File: config.mk
export PLATFORM = asap7
export DESIGN_NAME = m_rom_arbiter_rr_flat
export DESIGN_NICKNAME = d
export VERILOG_FILES = /design/src/rtl/m_rom_arbiter_rr_if.sv /design/src/rtl/m_rom_arbiter_rr.sv /design/src/flat_wrapper.sv
export SDC_FILE = /design/constraint.sdc
export NUM_CORES = 1
export LEC_CHECK = 0
export BUFFER_PORTS_ARGS = -buffer_cell BUFx2_ASAP7_75t_R
export CELL_PAD_IN_SITES_DETAIL_PLACEMENT = 2
export CELL_PAD_IN_SITES_GLOBAL_PLACEMENT = 2
export CORE_UTILIZATION = 21
export CORNER = TC
export CTS_BUF_LIST = BUFx16f_ASAP7_75t_R
export DETAILED_ROUTE_END_ITERATION = 7
export PLACE_DENSITY_LB_ADDON = 0.1
export RECOVER_POWER = 100
export SYNTH_ARGS = -nofsm -noshare
export SYNTH_HDL_FRONTEND = slang
export SYNTH_SLANG_ARGS = --single-unit
File: constraint.sdc
# times in ps, capacitances in fF
create_clock -name clk -period 341 [get_ports clk]
set_input_delay 17.05 -clock clk [delete_from_list [all_inputs] [get_ports clk]]
set_output_delay 17.05 -clock clk [all_outputs]
set_load 5 [all_outputs]
File: src/rtl/m_rom_arbiter_rr_if.sv
// Bundle of requester-side and memory-side signals around the ROM read arbiter.
// slave is the arbiter's view; master is the environment (requesters + memory).
interface m_rom_arbiter_rr_if #(
  parameter int NUM_PORTS  = 4,
  parameter int ADDR_WIDTH = 10,
  parameter int DATA_WIDTH = 32
);
  logic [NUM_PORTS-1:0]            rd;
  logic [NUM_PORTS-1:0]            preempt;
  logic [NUM_PORTS*ADDR_WIDTH-1:0] addr;
  logic [NUM_PORTS-1:0]            accept;
  logic [NUM_PORTS-1:0]            rvalid;
  logic [DATA_WIDTH-1:0]           data;
  logic                            mem_rd;
  logic [ADDR_WIDTH-1:0]           mem_addr;
  logic                            mem_accept;
  logic [DATA_WIDTH-1:0]           mem_d4rd;

  modport slave (
    input  rd, preempt, addr, mem_accept, mem_d4rd,
    output accept, rvalid, data, mem_rd, mem_addr
  );

  modport master (
    output rd, preempt, addr, mem_accept, mem_d4rd,
    input  accept, rvalid, data, mem_rd, mem_addr
  );
endinterface

File: src/rtl/m_rom_arbiter_rr.sv
// Shared ROM read-port arbiter: fixed-priority preemption over round-robin,
// with a fixed-latency return pipeline steering read data back to its port.
module m_rom_arbiter_rr #(
  parameter int NUM_PORTS   = 4,
  parameter int ADDR_WIDTH  = 10,
  parameter int DATA_WIDTH  = 32,
  parameter int MEM_LATENCY = 1,
  parameter int IDX_WIDTH   = 4
) (
  input  logic             clk,
  input  logic             rst,
  m_rom_arbiter_rr_if.slave bus
);

  logic [IDX_WIDTH-1:0]   ptr;
  logic [NUM_PORTS-1:0]   pre_req;
  logic                   pre_hit;
  logic                   grant_vld;
  logic [IDX_WIDTH-1:0]   grant_idx;
  logic [NUM_PORTS-1:0]   grant;
  logic                   take;
  logic [IDX_WIDTH:0]     rr_sel;
  logic [MEM_LATENCY-1:0] vld_p;
  logic [IDX_WIDTH-1:0]   idx_p [MEM_LATENCY];

  // Returns {found, index} of the first requester after p, wrapping at NUM_PORTS.
  function automatic logic [IDX_WIDTH:0] rr_pick(input logic [NUM_PORTS-1:0] req,
                                                 input logic [IDX_WIDTH-1:0] p);
    logic [IDX_WIDTH:0] r;
    int                 best;
    int                 d;
    r    = '0;
    best = NUM_PORTS;
    for (int i = 0; i < NUM_PORTS; i++) begin
      d = i - int'(p) - 1;
      if (d < 0) d = d + NUM_PORTS;
      if (req[i] && (d < best)) begin
        best = d;
        r    = {1'b1, IDX_WIDTH'(i)};
      end
    end
    return r;
  endfunction

  always_comb begin
    pre_req   = bus.rd & bus.preempt;
    pre_hit   = |pre_req;
    rr_sel    = rr_pick(bus.rd, ptr);
    grant_vld = 1'b0;
    grant_idx = '0;
    if (pre_hit) begin
      grant_vld = 1'b1;
      for (int i = 0; i < NUM_PORTS; i++) begin
        if (pre_req[i]) grant_idx = IDX_WIDTH'(i);
      end
    end else if (rr_sel[IDX_WIDTH]) begin
      grant_vld = 1'b1;
      grant_idx = rr_sel[IDX_WIDTH-1:0];
    end
  end

  always_comb begin
    grant        = '0;
    bus.mem_addr = '0;
    for (int i = 0; i < NUM_PORTS; i++) begin
      if (grant_vld && (grant_idx == IDX_WIDTH'(i))) begin
        grant[i]     = 1'b1;
        bus.mem_addr = bus.addr[i*ADDR_WIDTH +: ADDR_WIDTH];
      end
    end
  end

  assign take       = grant_vld & bus.mem_accept & ~rst;
  assign bus.mem_rd = |bus.rd;
  assign bus.accept = grant & {NUM_PORTS{take}};
  assign bus.data   = bus.mem_d4rd;

  // Stage 0 captures the accepted read; later stages track the memory latency.
  always_ff @(posedge clk) begin
    if (rst) begin
      vld_p <= '0;
      ptr   <= IDX_WIDTH'(NUM_PORTS - 1);
    end else begin
      vld_p[0] <= take;
      for (int k = 1; k < MEM_LATENCY; k++) vld_p[k] <= vld_p[k-1];
      if (take && !pre_hit) ptr <= grant_idx;
    end
  end

  always_ff @(posedge clk) begin
    idx_p[0] <= grant_idx;
    for (int k = 1; k < MEM_LATENCY; k++) idx_p[k] <= idx_p[k-1];
  end

  // Return stage: steer the shared data strobe to the owning port.
  always_comb begin
    bus.rvalid = '0;
    for (int i = 0; i < NUM_PORTS; i++) begin
      bus.rvalid[i] = ~rst & vld_p[MEM_LATENCY-1] & (idx_p[MEM_LATENCY-1] == IDX_WIDTH'(i));
    end
  end

endmodule

File: src/flat_wrapper.sv
// flat-port wrapper written by rule: the top's interface ports become plain ports
module m_rom_arbiter_rr_flat 
#(
  parameter int NUM_PORTS   = 4,
  parameter int ADDR_WIDTH  = 10,
  parameter int DATA_WIDTH  = 32,
  parameter int MEM_LATENCY = 1,
  parameter int IDX_WIDTH   = 4
)
  (clk, rst, bus_rd, bus_preempt, bus_addr, bus_mem_accept, bus_mem_d4rd, bus_accept, bus_rvalid, bus_data, bus_mem_rd, bus_mem_addr);
  m_rom_arbiter_rr_if #(.NUM_PORTS(NUM_PORTS), .ADDR_WIDTH(ADDR_WIDTH), .DATA_WIDTH(DATA_WIDTH)) bus_i ();
  input  logic clk;
  input  logic rst;
  input wire logic [$bits(bus_i.rd)-1:0] bus_rd;
  input wire logic [$bits(bus_i.preempt)-1:0] bus_preempt;
  input wire logic [$bits(bus_i.addr)-1:0] bus_addr;
  input wire logic [$bits(bus_i.mem_accept)-1:0] bus_mem_accept;
  input wire logic [$bits(bus_i.mem_d4rd)-1:0] bus_mem_d4rd;
  output wire logic [$bits(bus_i.accept)-1:0] bus_accept;
  output wire logic [$bits(bus_i.rvalid)-1:0] bus_rvalid;
  output wire logic [$bits(bus_i.data)-1:0] bus_data;
  output wire logic [$bits(bus_i.mem_rd)-1:0] bus_mem_rd;
  output wire logic [$bits(bus_i.mem_addr)-1:0] bus_mem_addr;
  assign bus_i.rd = bus_rd;
  assign bus_i.preempt = bus_preempt;
  assign bus_i.addr = bus_addr;
  assign bus_i.mem_accept = bus_mem_accept;
  assign bus_i.mem_d4rd = bus_mem_d4rd;
  assign bus_accept = bus_i.accept;
  assign bus_rvalid = bus_i.rvalid;
  assign bus_data = bus_i.data;
  assign bus_mem_rd = bus_i.mem_rd;
  assign bus_mem_addr = bus_i.mem_addr;
  m_rom_arbiter_rr #(.NUM_PORTS(NUM_PORTS), .ADDR_WIDTH(ADDR_WIDTH), .DATA_WIDTH(DATA_WIDTH), .MEM_LATENCY(MEM_LATENCY), .IDX_WIDTH(IDX_WIDTH)) u_core (.clk(clk), .rst(rst), .bus(bus_i));
endmodule
==> results of run 1 <==
==> per-layer routing <==
layer / vias to the layer above / wire length, um
M1: 894 / -
M2: 1227 / 344
M3: 171 / 387
M4: 78 / 79
M5: 2 / 41
M6: 0 / 0
M7: - / 0
==> state kept, by name (all words and copies together), names as in the netlist <==
name          flops
u_core.ptr        2
u_core.vld_p      1
u_core.idx_p      2
==> stage by stage <==
stage | util | area [um2] | total power [mW]
3_5_place_dp | 0.2496 | 25.05 | 0.1157
2_1_floorplan | - | 21.36 | 0.1066
5_1_grt | 0.2681 | 26.90 | 0.2015
3_3_place_gp | 0.2496 | 25.05 | 0.1155
4_1_cts | 0.2682 | 26.91 | 0.1954
6_report | 0.2681 | 26.90 | 0.1946
==> worst reg2reg max path: stages (launching register included) <==
cell and delay [ps]:
DFFHQNx2 68, AND2x2 31, AO21x2 33, AO221x1 46, AO21x1 35, OA21x2 26
==> cell usage after synthesis (2+ instances only) <==
cell,instances
AND4x1,34
AO21x1,14
INVx1,12
OR4x1,3
BUFx6f,3
AO221x1,10
AND3x1,17
BUFx3,6
OAI21x1,5
DFFHQNx1,5
OR5x1,10
NAND2x1,8
OR3x1,2
BUFx2,44
AOI22x1,2
AND2x2,4
OA21x2,13
AND5x1,11
==> cells by family after synthesis <==
kind of cell,after synthesis
buffers and inverters,65
DFF,5
and+or+nand+nor,93
AOI/OAI and AO/OA,50
==> path summary, 6_finish.rpt <==
kind	endpoint	slack (ps)	depth (start not counted)
max	bus_mem_addr[4]	11	7
min	u_core.vld_p	15	2
max reg2reg	u_core.ptr[0]	97	5
min reg2reg	u_core.ptr[1]	109	3
==> where the power goes <==
group | switching (mW) | total (mW) | internal [mW]
clock | 0.0137 | 0.0747 | 0.0610
combinational | 0.0566 | 0.0987 | 0.0421
sequential | 0.00160 | 0.0211 | 0.0195
==> final cells by class <==
| cell class | instances | area [um2] |
|---|---|---|
| Clock buffer | 3 | 0.9623 |
| Clock inverter | 1 | 0.04374 |
| Fill cell | 594 | 73.44 |
| Inverter | 12 | 0.5395 |
| Multi-Input combinational cell | 147 | 15.75 |
| Sequential cell | 5 | 1.473 |
| Tap cell | 74 | 2.158 |
| Timing Repair Buffer | 79 | 5.978 |
==> timing repair <==
action	in CTS	in global routing
endpoints found under the setup margin	13	10
gates resized for setup	4	3
gates cloned	4	0
pin swaps	3	1
setup buffers	3	0
==> flow_metrics.py, run 1 <==
metrics = {
    "pwr": {
        "irDropWorstVdd_v": 0.002204,
        "power.leakage_nw": 21.73,
        "p_per_area_mw_per_mm2": 7233,
    },
    "floorplan": {
        "num_rows": 37,
        "die_w_um": 12.09,
        "die_height_um": 12.09,
        "ioPinCount": 134,
        "initial_core_util": 0.2129,
        "die-area_um2": 146.0,
        "core_area_um2": 100.3,
    },
    "critical_path": {
        "path_delay_family": "simple AND/OR/NAND/NOR gates",
        "r2r-start": "u_core.ptr[1]",
        "required_ps": 324,
        "crit_arrival_ps": 313,
        "critPathBufInv": 2,
        "critPathSlowestCell": "DFFHQNx2",
        "path_max_fanout": 7,
        "crit_chain": "NAND2x1 > AO22x2 > AOI221x1 > BUFx3 > AND5x1 > OR5x1 > BUFx2",
        "worst_setup_path_start_kind": "register",
        "cp-startpoint": "u_core.ptr[1]",
        "critPathKind": "register to output pin",
        "cp_slowest_stage_delay_ps": 68,
        "cp-end-kind": "output pin",
    },
    "place": {
        "dp_cells": 310,
        "gp_congestion": 0.5259,
        "place_ws_ps": 12.19,
        "port-buffer-count": 69,
        "dpl.hpwl_um": 611.7,
    },
    "clocking": {
        "root_buffer": "BUFx16f",
        "clock_latency_ps": 34,
        "path_clk_slew_ps": 7,
        "htree_levels": 1,
        "cts_sinks": 5,
        "clock_path_buffers": 2,
        "hold_buffers": 0,
        "numCtsBuffers": 3,
        "tritoncts": "done",
    },
    "synthesis": {
        "synth.largest_area_cell": "AND4x1",
        "syn-num-nets": 296,
        "synth_cell_types": 28,
        "syn_inst": 213,
        "netlist_area_um2": 21.36,
        "avgSynthCellArea_um2": 0.1003,
        "synth_comb_area_leader": "simple AND/OR/NAND/NOR gates",
        "synth_compound_area_frac": 0.2730,
        "synthSimpleGateAreaFrac": 0.4389,
        "ys_async_sr_fraction": 0,
        "yosysSeqAreaShare": 0.06826,
        "synth-seq-cells": 5,
        "synth_area_leaders": "AND4x1 (16%), BUFx2 (15%), AND3x1 (7.0%)",
        "synth-adder-area-share": 0,
        "synth_top_area_share": 0.1625,
        "yosys_warnings": 1,
        "synthFlopType": "DFFHQNx1",
        "synth_xor_area_frac": 0,
    },
    "detailed_routing": {
        "vias_per_cell": 7.389,
        "wire_per_inst_um": 2.654,
        "wirelength_um": 852,
        "drt_iter0_markers": 60,
        "detail_route.first_pass.iterations": 4,
        "ant_nets": 0,
        "dr_total_vias": 2372,
        "drc": 0,
    },
    "global_route": {
        "grt_pass1_wl_um": 1275,
        "m3_usage": 0.1333,
        "overflow": 0,
        "grt_max_degree": 16,
        "grt_pass1_vias": 2390,
        "use_m4": 0.02270,
        "track_usage": 0.06773,
        "top_usage_layer": "M2",
        "grt_use_m2": 0.1529,
    },
    "cells_and_area": {
        "nets": 331,
        "syn_to_final_growth_pct": 25.94,
        "mostFrequentLayoutCells": "BUFx2 (68), AND4x1 (34), AND3x1 (17)",
        "stdcell_count": 321,
        "final_common_cell": "BUFx2",
        "layout-drive-gt1-share": 0.4534,
        "diodes": 0,
    },
    "sta": {
        "setup_tns_ps": 0,
        "fin_crit_ps": 330.4,
        "max_slew_margin": 0.7195,
        "worst_slew_pin_slew_ps": 89.77,
        "hold_ws_ps": 15.06,
        "hold_violations": 0,
        "clock_skew_ps": 1.250,
        "fin_crit_sh": 0.9688,
        "maxSlewViolCount": 0,
        "fin_ws_ps": 10.64,
        "setup_viol": 0,
        "fmax_mhz": 3027,
        "rsz0062_at_grt": "false",
    },
    "flow_run": {
        "maxCapViolations": 0,
    },
    "run_status": {
        "status": "completed",
    },
    "min_path": {
        "min_path_type": "primary input to register",
        "hold_path.startpoint": "bus_mem_accept",
    },
}
Note: power is estimated with default switching activity, not from simulation.
==> run 2, diff against run 1 <==
- SETUP_SLACK_MARGIN: default -> 50.0
==> flow_metrics.py, run 2 (synthesis gave the netlist of run 1 again) <==
metrics = {
    "critical_path": {
        "critPathSlowestCell": "DFFHQNx2",
        "required_ps": 324,
        "cp_slowest_stage_delay_ps": 67,
        "cp.depth": 7,
        "r2r_setup_slack_ps": 69,
        "cp-end-kind": "output pin",
        "crit_chain": "NAND2x1 > AO22x2 > BUFx6f > AO221x2 > AND4x1 > OR5x1 > BUFx3",
        "worst-r2r-cell-count": 7,
        "worstReg2RegEnd": "u_core.ptr[0]",
        "r2r-start": "u_core.ptr[1]",
        "path_max_fanout": 6,
        "worst_setup_path_start_kind": "register",
        "critPathBufInv": 2,
        "path_delay_family": "simple AND/OR/NAND/NOR gates",
        "crit_arrival_ps": 313,
        "critPathKind": "register to output pin",
    },
    "detailed_routing": {
        "wirelength_um": 931,
        "ant_nets": 0,
        "vias_per_cell": 7.502,
        "wire_per_inst_um": 2.813,
        "detail_route.first_pass.iterations": 4,
        "dr_total_vias": 2483,
        "drc": 0,
        "drt_iter0_markers": 39,
    },
    "pwr": {
        "p_per_area_mw_per_mm2": 7158,
        "power.total_uw": 204.3,
        "power.leakage_nw": 23.61,
        "irDropWorstVdd_v": 0.002600,
    },
    "global_route": {
        "grt_pass1_wl_um": 1340,
        "grt_use_m2": 0.1573,
        "grt_max_degree": 16,
        "use_m4": 0.02324,
        "top_usage_layer": "M2",
        "overflow": 0,
        "m3_usage": 0.1470,
        "track_usage": 0.07185,
        "grt_pass1_vias": 2515,
    },
    "clocking": {
        "clock_latency_ps": 34,
        "tritoncts": "done",
        "path_clk_slew_ps": 7,
        "htree_levels": 1,
        "cts_sinks": 5,
        "numCtsBuffers": 3,
        "clock_path_buffers": 2,
        "root_buffer": "BUFx16f",
    },
    "sta": {
        "worst_slew_pin_slew_ps": 93.12,
        "hold_violations": 0,
        "clock_skew_ps": 1.090,
        "fin_crit_ps": 329.8,
        "hold_ws_ps": 17.33,
        "fin_crit_sh": 0.9671,
        "maxSlewViolCount": 0,
        "setup_viol": 0,
        "fmax_mhz": 3032,
        "setup_tns_ps": 0,
        "max_slew_margin": 0.7090,
        "rsz0062_at_grt": "true",
        "fin_ws_ps": 11.21,
    },
    "floorplan": {
        "die_height_um": 12.09,
        "num_rows": 37,
        "initial_core_util": 0.2129,
        "die_w_um": 12.09,
        "ioPinCount": 134,
        "die-area_um2": 146.0,
        "core_area_um2": 100.3,
    },
    "run_status": {
        "status": "completed",
    },
    "min_path": {
        "min_path_cells": 2,
        "whs_endpoint": "u_core.vld_p",
        "min_path_type": "primary input to register",
        "hold_path.startpoint": "bus_mem_accept",
    },
    "cells_and_area": {
        "diodes": 0,
        "syn_to_final_growth_pct": 33.65,
        "mostFrequentLayoutCells": "BUFx2 (58), AND4x1 (34), BUFx3 (28)",
        "top_regs": "u_core.idx_p x2, u_core.ptr x2, u_core.vld_p x1",
        "final_common_cell": "BUFx2",
        "layout-drive-gt1-share": 0.4825,
        "stdcell_count": 331,
        "fin_util": 0.2845,
        "nets": 341,
        "fin_area_um2": 28.55,
    },
    "place": {
        "placed_area_um2": 25.28,
        "gp_congestion": 0.5049,
        "port-buffer-count": 69,
        "dp_cells": 313,
        "place_ws_ps": 20.53,
        "dpl.hpwl_um": 617.4,
    },
    "flow_run": {
        "maxCapViolations": 0,
    },
}
-- run 2: changes by cell type in the layout (fill, tap and decap cells not counted) --
cell,delta
OAI21x1,+1
AND5x2,+3
AND2x2,-1
AND2x4,+1
BUFx2,-10
BUFx3,+18
AND5x1,-3
OA21x2,+1
-- run 2: worst reg2reg max path: stages, from the launching register on --
cell and delay (ps):
DFFHQNx2 70, NAND2x1 27, AO22x2 30, BUFx6f 19
AO221x1 42, AO21x1 29, BUFx3 20, OA21x2 20
-- run 2: routing by layer --
metal  vias to the layer above  routed length (um)
M1                         918                   -
M2                        1296                 366
M3                         182                 440
M4                          85                  87
M5                           2                  36
M6                           0                   0
M7                           -                   0
-- run 2: layout make-up --
cell class,count,area (um2)
Inverter,12,0.5395
Sequential cell,5,1.473
Tap cell,74,2.158
Clock inverter,1,0.04374
Timing Repair Buffer,87,6.823
Clock buffer,3,0.9623
Fill cell,613,71.79
Multi-Input combinational cell,149,16.55
-- run 2: how the worst max path moves through the flow --
| stage | slack, ps | end | from |
|---|---|---|---|
| 2_1_floorplan | 51 | bus_mem_addr[2] | u_core.ptr[1] |
| 3_3_place_gp | 21 | bus_mem_addr[9] | u_core.ptr[1] |
| 3_5_place_dp | 21 | bus_mem_addr[9] | u_core.ptr[1] |
| 4_1_cts | 13 | bus_mem_addr[9] | u_core.ptr[1] |
| 5_1_grt | 4 | bus_mem_addr[9] | u_core.ptr[1] |
| 6_report | 11 | bus_mem_addr[5] | u_core.ptr[1] |
-- run 2: report_power, final --
part | leakage, nW | switching [mW] | internal [mW] | total, mW
Clock | 1.56 | 0.0132 | 0.0611 | 0.0743
Combinational | 20.9 | 0.0604 | 0.0484 | 0.109
Sequential | 1.17 | 0.00171 | 0.0195 | 0.0212
Total | 23.6 | 0.0753 | 0.129 | 0.204
-- run 2: repair_timing --
action,4_1_cts,5_1_grt
resized for setup,21,1
gates cloned,5,2
hold buffers,0,0
pin swaps,34,9
setup buffers,5,2
setup endpoints to repair,14,14
